==> src/rtl/traffic_pkg.sv <==
// Shared traffic-light types and constants: timer state encoding, counter
// width and the phase durations the phase FSM drives onto load_val.
package traffic_pkg;

  typedef enum logic {
    IDLE = 1'b0,
    RUN  = 1'b1
  } timer_state_t;

  localparam int unsigned COUNT_W = 6;

  localparam logic [COUNT_W-1:0] GREEN_T  = 6'd30;
  localparam logic [COUNT_W-1:0] YELLOW_T = 6'd5;
  localparam logic [COUNT_W-1:0] RED_T    = 6'd25;

endpackage

==> src/rtl/countdown_timer_if.sv <==
// Control/status bundle between the phase FSM (master) and the countdown
// timer (slave). Clock and reset stay plain ports on the timer.
interface countdown_timer_if #(
  parameter int unsigned WIDTH = 6
);

  logic             start;
  logic [WIDTH-1:0] load_val;
  logic             tick;
  logic             hold;
  logic             abort;
  logic [WIDTH-1:0] count;
  logic             busy;
  logic             done;

  modport master (
    output start, load_val, tick, hold, abort,
    input  count, busy, done
  );

  modport slave (
    input  start, load_val, tick, hold, abort,
    output count, busy, done
  );

endinterface

==> src/rtl/countdown_timer.sv <==
// Loadable down-counter timing one traffic-light phase. Counts down once per
// enabled tick and emits a one-cycle done pulse on reaching zero.
module countdown_timer
  import traffic_pkg::*;
#(
  parameter int unsigned WIDTH = COUNT_W
) (
  input  logic              clk,
  input  logic              reset,
  countdown_timer_if.slave  bus
);

  timer_state_t     state_q, state_n;
  logic [WIDTH-1:0] count_q, count_n;
  logic             done_q, done_n;

  // State, count and done registers with synchronous reset.
  always_ff @(posedge clk) begin
    if (reset) begin
      state_q <= IDLE;
      count_q <= '0;
      done_q  <= 1'b0;
    end else begin
      state_q <= state_n;
      count_q <= count_n;
      done_q  <= done_n;
    end
  end

  // Next-state logic: abort beats start, start beats tick/hold.
  always_comb begin
    state_n = state_q;
    count_n = count_q;
    done_n  = 1'b0;
    if (bus.abort) begin
      state_n = IDLE;
      count_n = '0;
    end else if (bus.start) begin
      if (bus.load_val != '0) begin
        state_n = RUN;
        count_n = bus.load_val;
      end else begin
        // Zero-length phase completes immediately.
        state_n = IDLE;
        count_n = '0;
        done_n  = 1'b1;
      end
    end else if (state_q == RUN) begin
      if (bus.tick && !bus.hold) begin
        if (count_q <= WIDTH'(1)) begin
          state_n = IDLE;
          count_n = '0;
          done_n  = 1'b1;
        end else begin
          count_n = count_q - WIDTH'(1);
        end
      end
    end else begin
      count_n = '0;
    end
  end

  assign bus.count = count_q;
  assign bus.busy  = (state_q == RUN);
  assign bus.done  = done_q;

endmodule
==> src/flat_wrapper.sv <==
// flat-port wrapper written by rule: the top's interface ports become plain ports
module countdown_timer_flat import traffic_pkg::*;
#(
  parameter int unsigned WIDTH = COUNT_W
)
  (clk, reset, bus_start, bus_load_val, bus_tick, bus_hold, bus_abort, bus_count, bus_busy, bus_done);
  countdown_timer_if #(.WIDTH(WIDTH)) bus_i ();
  input  logic clk;
  input  logic reset;
  input wire logic [$bits(bus_i.start)-1:0] bus_start;
  input wire logic [$bits(bus_i.load_val)-1:0] bus_load_val;
  input wire logic [$bits(bus_i.tick)-1:0] bus_tick;
  input wire logic [$bits(bus_i.hold)-1:0] bus_hold;
  input wire logic [$bits(bus_i.abort)-1:0] bus_abort;
  output wire logic [$bits(bus_i.count)-1:0] bus_count;
  output wire logic [$bits(bus_i.busy)-1:0] bus_busy;
  output wire logic [$bits(bus_i.done)-1:0] bus_done;
  assign bus_i.start = bus_start;
  assign bus_i.load_val = bus_load_val;
  assign bus_i.tick = bus_tick;
  assign bus_i.hold = bus_hold;
  assign bus_i.abort = bus_abort;
  assign bus_count = bus_i.count;
  assign bus_busy = bus_i.busy;
  assign bus_done = bus_i.done;
  countdown_timer #(.WIDTH(WIDTH)) u_core (.clk(clk), .reset(reset), .bus(bus_i));
endmodule
==> config.mk <==
export PLATFORM = ihp-sg13g2
export DESIGN_NAME = countdown_timer_flat
export DESIGN_NICKNAME = d
export VERILOG_FILES = /design/src/rtl/traffic_pkg.sv /design/src/rtl/countdown_timer_if.sv /design/src/rtl/countdown_timer.sv /design/src/flat_wrapper.sv
export SDC_FILE = /design/constraint.sdc
export NUM_CORES = 1
export LEC_CHECK = 0
export BUFFER_PORTS_ARGS = -buffer_cell sg13g2_buf_1
export CORE_AREA = 20 20 83 86
export CTS_CLUSTER_DIAMETER = 200
export DETAILED_ROUTE_END_ITERATION = 12
export DIE_AREA = 0 0 103 106
export PLACE_DENSITY_LB_ADDON = 0.12
export SLEW_MARGIN = 20
export SYNTH_ARGS = -nofsm -noshare
export SYNTH_HDL_FRONTEND = slang
export SYNTH_SLANG_ARGS = --single-unit
==> constraint.sdc <==
create_clock -name clk -period 1.8 [get_ports clk]
set_clock_uncertainty 0.2 [all_clocks]
set_input_delay 0.45 -clock clk [delete_from_list [all_inputs] [get_ports clk]]
set_output_delay 0.45 -clock clk [all_outputs]
set_load 0.01 [all_outputs]
==> metrics.md, run 1 <==
| Metric | Value |
|---|---|
| Run status | `completed` |
| Relative slew slack | `92.54%` |
| Crit. End Element | `output port` |
| Post-DR vias/cell | `5.542` |
| HPWL Detailed | `1.669 mm` |
| Routed WL | `1.989 mm` |
| Buf/Inv on CP | `1` |
| Initial antenna violation count | `0` |
| Worst r2r src | `u_core.bus.count[1]$_SDFFE_PP0P_` |
| Setup violators final | `0` |
| Min Hold Slack | `0.1205 ns` |
| Synthesized flop and latch total | `8` |
| Largest cells by area after synthesis | `dfrbpq_1, a221oi_1, nor3_1, a21oi_1, nand2b_1` |
| Placed Area | `1054 sq um` |
| Synth top area share | `44.08%` |
| Metal2 GRT Util | `7.172%` |
| Final Critical Period | `1.206 ns` |
| Fmax | `829.4 MHz` |
| Crit share post-route | `66.98%` |
| Netlist cell types | `24` |
| Final TNS setup | `0 ns` |
| Crit Path Class | `register to output port` |
| Net Switching | `71.00 uW` |
| CTS tree | `built` |
| Worst-path clk slew | `0.06 ns` |
| Post-CTS sizing | `0` |
| Cell count after synthesis | `55` |
| Pwr Total | `369.7 uW` |
| Global route total overflow | `0` |
| Maximum Capacitance Violations | `0` |
| Area of the die | `10920 sq um` |
| Crit-path leading delay family | `flip-flops` |
| Clock sinks | `8` |
| WP data required | `1.15 ns` |
| Die extent in x | `103 um` |
| GPL Wtd Cong | `0.4925` |
| Critical-path cell list | `buf_1` |
| Metal4 Usage GRT | `0%` |
| Number of global-route vias before repair | `458` |
| Total CTS buffers | `3` |
| Hold Path Origin | `u_core.bus.count[5]$_SDFFE_PP0P_` |
| Crit-path max cell delay | `0.27 ns` |
| Synth warn | `1` |
| Combinational share of power | `11.4%` |
| Syn Area/Cell | `16.16 sq um` |
| Clk buf depth | `2` |
| Worst Setup SP | `u_core.bus.count[1]$_SDFFE_PP0P_` |
| CTS Hold Buffers Added | `0` |
| Crit-path slowest cell | `dfrbpq_1` |
| Max-fanout violation count | `0` |
| Io pins | `20` |
| Switching part of the total power | `19.20%` |
| Post-CTS Setup Bufs | `0` |
| Buffers on Ports | `19` |
| Global-route wire length before repair | `3.132 mm` |
| Via count | `460` |
| Syn Std Cell Area | `889.1 sq um` |
| Maximum VDD drop | `1.009 mV` |
| Pin count of the biggest net entering global routing | `9` |
| Seq pwr share | `67.9%` |
| Arr. time, crit path | `0.56 ns` |
| Clock Latency Late Sink | `0.16 ns` |
| Share of cells above drive strength 1 | `8.434%` |
| Die H | `106 um` |
| ANT cells | `0` |
| Routed Antenna Nets | `0` |
| Fin cells | `83` |
| Critical Path Start Type | `register` |
| RSZ-0062 raised after global routing | `no` |
| Final Max Tran Viols | `0` |
| Final Hold Vio Count | `0` |
| Most Crowded Layer GR | `Metal2` |
| Worst hold path type | `register to register` |
| Crit-path max FO | `7` |
| Drt pass-1 iters | `4` |
| All-Layer GR Usage | `2.765%` |
| Leak | `0.1667 uW` |
| Clock network power share | `20.7%` |
| Initial Util | `23.56%` |
| Well Taps | `0` |
| P per Cell Area | `341.9 nW/um^2` |
| Root Buffer | `buf_2` |
| Seq/Total Area, Yosys | `44.08%` |
| Synthesis-to-layout area growth | `21.63%` |
| Rows | `16` |
| Dpl cells | `80` |
| Iteration-0 DRC Markers | `29` |
| H-tree depth | `1` |
| Actual slew at the worst max-slew pin | `0.1869 ns` |
| Routed WL per cell | `23.96 um` |
| Metal3 Resource Use GR | `4.312%` |
| DRC | `0` |
| Synth area leader | `dfrbpq_1` |
| Fin area | `1081 sq um` |
| Nets | `97` |
| Int Pwr | `298.6 uW` |
| Core area | `3774 sq um` |
## placed cells by master (no fill, tap or decap), types with 2 or more instances in the layout
cell      instances
tiehi             8
nor2_1            5
nand2_1           2
dfrbpq_1          8
xor2_1            2
nor3_1            6
buf_2             3
nor2b_1           3
buf_1            20
a21oi_1           4
o21ai_1           2
a221oi_1          5
nand2b_1          4
## Yosys cell counts
master / n
dfrbpq_1: 8
nor3_1: 6
a221oi_1: 5
nor2_1: 5
a21oi_1: 4
nand2b_1: 4
nor2b_1: 3
nand2_1: 2
o21ai_1: 2
xor2_1: 2
a21oi_2: 1
buf_1: 1
buf_8: 1
inv_1: 1
nand2b_2: 1
nand3_1: 1
nand3b_1: 1
nand4_1: 1
nor2_2: 1
nor4_1: 1
nor4_2: 1
or2_1: 1
tiehi: 1
xnor2_1: 1
## final timing paths
check,slack (ns),to,cells after the start
setup / recovery,0.59,bus_count[1],1
hold reg to reg,0.12,u_core.bus.count[5]$_SDFFE_PP0P_,2
hold / removal,0.12,u_core.bus.count[5]$_SDFFE_PP0P_,2
setup reg to reg,0.60,u_core.bus.count[3]$_SDFFE_PP0P_,4
## through the flow
step | util [%] | worst slack (ns)
after global placement | 27.93 | 0.4360
after global routing | 28.65 | 0.5436
after floorplan | - | 0.5449
after CTS | 28.65 | 0.5836
final | 28.65 | 0.5943
after detailed placement | 27.93 | 0.4344
## flip-flops by register name, indices dropped and copies added, names as in the netlist
name and count:
u_core.bus.count 6, u_core.bus.busy 1, u_core.bus.done 1
## cell families after synthesis
group | share of synthesized area, %
AOI/OAI and AO/OA | 15.92
other | 0.8163
buffers and inverters | 4.082
DFF | 44.08
xor gates and xnor gates | 4.898
and+or+nand+nor | 30.20
## cell type report
type / count / area (sq um)
Inverter: 1 / 5.443
Sequential cell: 8 / 391.9
Timing Repair Buffer: 20 / 145.2
Tie cell: 8 / 58.06
Fill cell: 282 / 2693
Multi-Input combinational cell: 43 / 453.6
Clock buffer: 3 / 27.22
## layer usage
metal,vias to the layer above,wire [um]
Metal5,-,0
Metal4,0,32
Metal3,8,901
Metal2,198,1055
Metal1,254,-
## power by group through the flow
stage | combinational (uW) | clock (uW) | sequential (uW)
final | 42.2 | 76.6 | 251
after global routing | 46.7 | 85.7 | 251
after CTS | 42.6 | 80.5 | 251
after detailed placement | 42.5 | 0 | 255
after global placement | 43.1 | 0 | 255
after floorplan | 28.3 | 0 | 255
(Power assumes the default switching activity.)
==> inputs of run 2 (changes only) <==
- clock period: 1.8 -> 1.2 ns (I/O delays scaled with it)
==> metrics.md, run 2 (synthesis results as in run 1) <==
| Metric | Value |
|---|---|
| Drt pass-1 iters | `3` |
| Global route total overflow | `0` |
| DRC | `0` |
| Routed WL per cell | `22.98 um` |
| All-Layer GR Usage | `2.707%` |
| Nets | `102` |
| Routed Antenna Nets | `0` |
| Pwr Total | `557.9 uW` |
| Post-CTS Setup Bufs | `0` |
| Root Buffer | `buf_2` |
| Leak | `0.1666 uW` |
| RSZ-0062 raised after global routing | `no` |
| Fill count | `270` |
| Leading cell type in the layout, fill and taps excluded | `buf_1` |
| HPWL Detailed | `1.673 mm` |
| Max FFs per register | `6` |
| Commonest cells after routing, fill and taps aside | `buf_1, dfrbpq_1, tiehi` |
| Critical-path cell list | `buf_1 > buf_1` |
| Crit. End Element | `output port` |
| Rows | `16` |
| Post-DR vias/cell | `5.534` |
| Share of cells above drive strength 1 | `9.091%` |
| Pin count of the biggest net entering global routing | `9` |
| Final Hold Vio Count | `0` |
| Max-fanout violation count | `0` |
| Critical Path Start Type | `register` |
| Clock Latency Late Sink | `0.16 ns` |
| Metal4 wire len | `30 um` |
| Core area | `3774 sq um` |
| ANT cells | `0` |
| Routed WL | `2.022 mm` |
| Global-route wire length before repair | `3.067 mm` |
| WP data required | `0.70 ns` |
| Run status | `completed` |
| Maximum VDD drop | `2.633 mV` |
| Maximum Capacitance Violations | `0` |
| Arr. time, crit path | `0.64 ns` |
| Die extent in x | `103 um` |
| Fmax | `879.9 MHz` |
| Final TNS setup | `0 ns` |
| Relative slew slack | `93.30%` |
| Crit Path Class | `register to output port` |
| Final Critical Period | `1.137 ns` |
| Buffers on Ports | `19` |
| Crit-path max FO | `5` |
| Initial antenna violation count | `0` |
| H-tree depth | `1` |
| Via count | `487` |
| Initial Util | `23.56%` |
| Area of the die | `10920 sq um` |
| Actual slew at the worst max-slew pin | `0.1681 ns` |
| GPL Wtd Cong | `0.4913` |
| Die H | `106 um` |
| WL Metal3 | `926 um` |
| Reg area | `391.9 sq um` |
| P per Cell Area | `495.9 nW/um^2` |
| Crit-path max cell delay | `0.25 ns` |
| Final Max Tran Viols | `0` |
| Top Metal Used | `Metal4` |
| Well Taps | `0` |
| Worst-path clk slew | `0.06 ns` |
| Multi-input gate area | `460.9 sq um` |
| Clock sinks | `8` |
| Iteration-0 DRC Markers | `18` |
| Worst hold path type | `register to register` |
| CP dominant cell by count | `buf_1` |
| Crit share post-route | `94.71%` |
| Crit-path slowest cell | `dfrbpq_1` |
| Number of global-route vias before repair | `475` |
| Io pins | `20` |
| Total CTS buffers | `3` |
| Metal2 WL | `1.065 mm` |
| Clk buf depth | `2` |
| Setup violators final | `0` |
| CTS tree | `built` |
| Synthesis-to-layout area growth | `26.53%` |
run 2: worst max-delay path, delay by kind of cell (launching register included):
| kind | cells | cell delay [ns] |
|---|---|---|
| buffers and inverters | 2 | 0.24 |
| DFF | 1 | 0.25 |
run 2: final timing paths:
path                            slack [ns]  cells past startpoint                                to                              from
worst max-delay path                  0.06                      2                      bus_count[1]  u_core.bus.count[1]$_SDFFE_PP0P_
worst min register to register        0.12                      2  u_core.bus.count[5]$_SDFFE_PP0P_  u_core.bus.count[5]$_SDFFE_PP0P_
worst min-delay path                  0.12                      2  u_core.bus.count[5]$_SDFFE_PP0P_  u_core.bus.count[5]$_SDFFE_PP0P_
worst max register to register        0.11                      4  u_core.bus.count[4]$_SDFFE_PP0P_  u_core.bus.count[1]$_SDFFE_PP0P_
run 2: per-stage QoR:
| stage | area [sq um] | hold slack (ns) | utilization (%) | setup slack (ns) | instances |
|---|---|---|---|---|---|
| after floorplan | 939.9 | 0.1128 | - | 0.09491 | 62 |
| final | 1125 | 0.1204 | 29.81 | 0.06349 | 88 |
| after detailed placement | 1090 | 0.1087 | 28.89 | -0.01396 | 85 |
| after global placement | 1090 | 0.1072 | 28.89 | -0.01958 | 85 |
| after CTS | 1118 | 0.1246 | 29.62 | 0.05018 | 88 |
| after global routing | 1125 | 0.1378 | 29.81 | 0.02554 | 88 |
run 2: area by class of cell:
cell class                 instances  share of cell area [%]
multi-input combinational         43                   40.97
sequential                         8                   34.84
timing repair buffer              25                   16.13
tie                                8                   5.161
clock buffer                       3                   2.419
inverter                           1                  0.4839
run 2: repair_timing:
action                     CTS  global route
hold endpoints to repair     0             0
hold buffers                 0             0
gates resized for setup      0             1
setup endpoints to repair    0             4
run 2: power breakdown:
part / switching [uW] / internal (uW) / total (uW)
clock network: 64.7 / 49.7 / 115
logic: 35.9 / 31.4 / 67.2
registers: 6.70 / 369 / 376
run 2: routing by layer:
| metal | vias up | track usage, % |
|---|---|---|
| Metal5 | - | 0 |
| Metal4 | 0 | 0 |
| Metal3 | 6 | 4.246 |
| Metal2 | 217 | 6.989 |
| Metal1 | 264 | - |
==> inputs of run 3 (changes only) <==
- clock period: 1.2 -> 1 ns (I/O delays scaled with it)
==> metrics.md, run 3 (synthesis results as in run 1) <==
| Metric | Value |
|---|---|
| Share of cells above drive strength 1 | `27.52%` |
| Fill count | `264` |
| Well Taps | `0` |
| Final TNS setup | `-0.3197 ns` |
| Leak | `0.1513 uW` |
| GPL Wtd Cong | `0.4922` |
| Final Hold Vio Count | `0` |
| Crit Path Class | `register to output port` |
| R2R Setup Slk | `-0.05 ns` |
| Nets | `122` |
| Die extent in x | `103 um` |
| Max FFs per register | `6` |
| Worst hold path type | `input port to register` |
| Hold Crit Depth | `4` |
| Worst-path clk slew | `0.05 ns` |
| Min Hold Slack | `0.1339 ns` |
| RSZ-0062 raised after global routing | `yes` |
| Io pins | `20` |
| Routed WL per cell | `21.06 um` |
| Commonest cells after routing, fill and taps aside | `buf_1, buf_8, tiehi, buf_2, dfrbpq_2` |
| HPWL Detailed | `1.817 mm` |
| Post-DR vias/cell | `5.055` |
| Pwr Total | `724.3 uW` |
| P per Cell Area | `500.2 nW/um^2` |
| Rows | `16` |
| CTS tree | `built` |
| Global route total overflow | `0` |
| WP data required | `0.55 ns` |
| Area of the die | `10920 sq um` |
| Iteration-0 DRC Markers | `70` |
| Critical-path cell list | `buf_1 > buf_8 > buf_2` |
| Actual slew at the worst max-slew pin | `0.1721 ns` |
| Crit. End Element | `output port` |
| Clk buf depth | `2` |
| Final worst-path setup slack | `-0.07225 ns` |
| Fmax | `932.6 MHz` |
| ANT cells | `0` |
| Setup violators final | `9` |
| Buffers on Ports | `19` |
| Routed Antenna Nets | `0` |
| Maximum Capacitance Violations | `0` |
| Multi-input gate area | `482.6 sq um` |
| Sink of the worst hold path | `u_core.bus.count[5]$_SDFFE_PP0P_` |
| Routed WL | `2.296 mm` |
| Clock sinks | `8` |
| Pin count of the biggest net entering global routing | `9` |
| Root Buffer | `buf_2` |
| Placed Area | `1185 sq um` |
| Total CTS buffers | `3` |
| Crit share post-route | `107.2%` |
| Global-route wire length before repair | `3.693 mm` |
| Number of global-route vias before repair | `600` |
| Crit-path slowest cell | `dfrbpq_2` |
| Initial antenna violation count | `0` |
| R2R depth | `5` |
| Core area | `3774 sq um` |
| Synthesis-to-layout area growth | `62.86%` |
| Crit-path max cell delay | `0.22 ns` |
| Failing checks | `negative setup slack` |
| Die H | `106 um` |
| Worst r2r src | `u_core.bus.count[2]$_SDFFE_PP0P_` |
| Max-fanout violation count | `0` |
| Buf/Inv on CP | `3` |
| Fin area | `1448 sq um` |
| Relative slew slack | `93.14%` |
| Crit-path leading delay family | `buffers and inverters` |
| Arr. time, crit path | `0.62 ns` |
| Critical Path Start Type | `register` |
| Drt pass-1 iters | `4` |
| All-Layer GR Usage | `3.208%` |
| H-tree depth | `1` |
| Run status | `finished with violations` |
| Final Critical Period | `1.072 ns` |
| Via count | `551` |
| Reg-to-Reg End | `u_core.bus.count[3]$_SDFFE_PP0P_` |
| Clock Latency Late Sink | `0.16 ns` |
| Post-layout util | `38.37%` |
| Leading cell type in the layout, fill and taps excluded | `buf_1` |
| DRC | `0` |
| Hold Path Origin | `bus_load_val[5]` |
| Initial Util | `23.56%` |
| Maximum VDD drop | `2.849 mV` |
| Reg area | `402.8 sq um` |
| Final Max Tran Viols | `0` |
| Crit-path max FO | `4` |
[run 3: cell types whose count changed in the layout (fill, tap and decap cells not counted), moves of 4 or more]
cell,change
dfrbpq_2,+6
dfrbpq_1,-6
buf_8,+8
buf_1,+9
buf_2,+4
[run 3: layout make-up]
class                      instances  area share (%)
tie                                8           4.010
timing repair buffer              45           32.08
clock buffer                       4           2.381
multi-input combinational         43           33.33
inverter                           1          0.3759
sequential                         8           27.82
[run 3: routing by layer]
layer | vias to the layer above | routed length, um | global-route usage (%)
Metal1 | 307 | - | -
Metal2 | 240 | 1316 | 8.736
Metal3 | 4 | 966 | 4.707
Metal4 | 0 | 13 | 0
Metal5 | - | 0 | 0
[run 3: how the worst max path moves through the flow]
stage	start	end	cells after the start
detailed placement	bus_load_val[3]	u_core.bus.done$_SDFF_PP0_	5
CTS	u_core.bus.count[2]$_SDFFE_PP0P_	u_core.bus.count[4]$_SDFFE_PP0P_	4
global placement	bus_load_val[3]	u_core.bus.done$_SDFF_PP0_	5
finish	u_core.bus.count[2]$_SDFFE_PP0P_	bus_count[2]	3
global route	u_core.bus.count[2]$_SDFFE_PP0P_	u_core.bus.count[3]$_SDFFE_PP0P_	5
floorplan	bus_start	u_core.bus.count[0]$_SDFFE_PP0P_	5
[run 3: metrics by stage]
stage | instances | setup WS, ns
2_1_floorplan | 62 | -0.03863
3_3_place_gp | 96 | -0.1720
3_5_place_dp | 96 | -0.1721
4_1_cts | 104 | -0.05399
5_1_grt | 109 | -0.1232
6_report | 109 | -0.07225
[run 3: timing repair]
item,in CTS,in global routing
gates resized for setup,12,16
endpoints found under the setup margin,11,14
setup buffers,4,5
endpoints found under the hold margin,0,0
hold buffers,0,0
pin swaps,8,2
[run 3: worst register-to-register path: stages, from the launching register on]
cell and delay, ns:
dfrbpq_2 0.21, buf_1 0.08, nor3_2 0.11, xor2_1 0.13, a221oi_1 0.09, nor3_1 0.09
[run 3: where the power goes]
part	switching [uW]	internal, uW	total [uW]
logic	52.9	67.5	120
clock network	79.1	70.7	150
registers	7.17	447	454
total	139	585	724
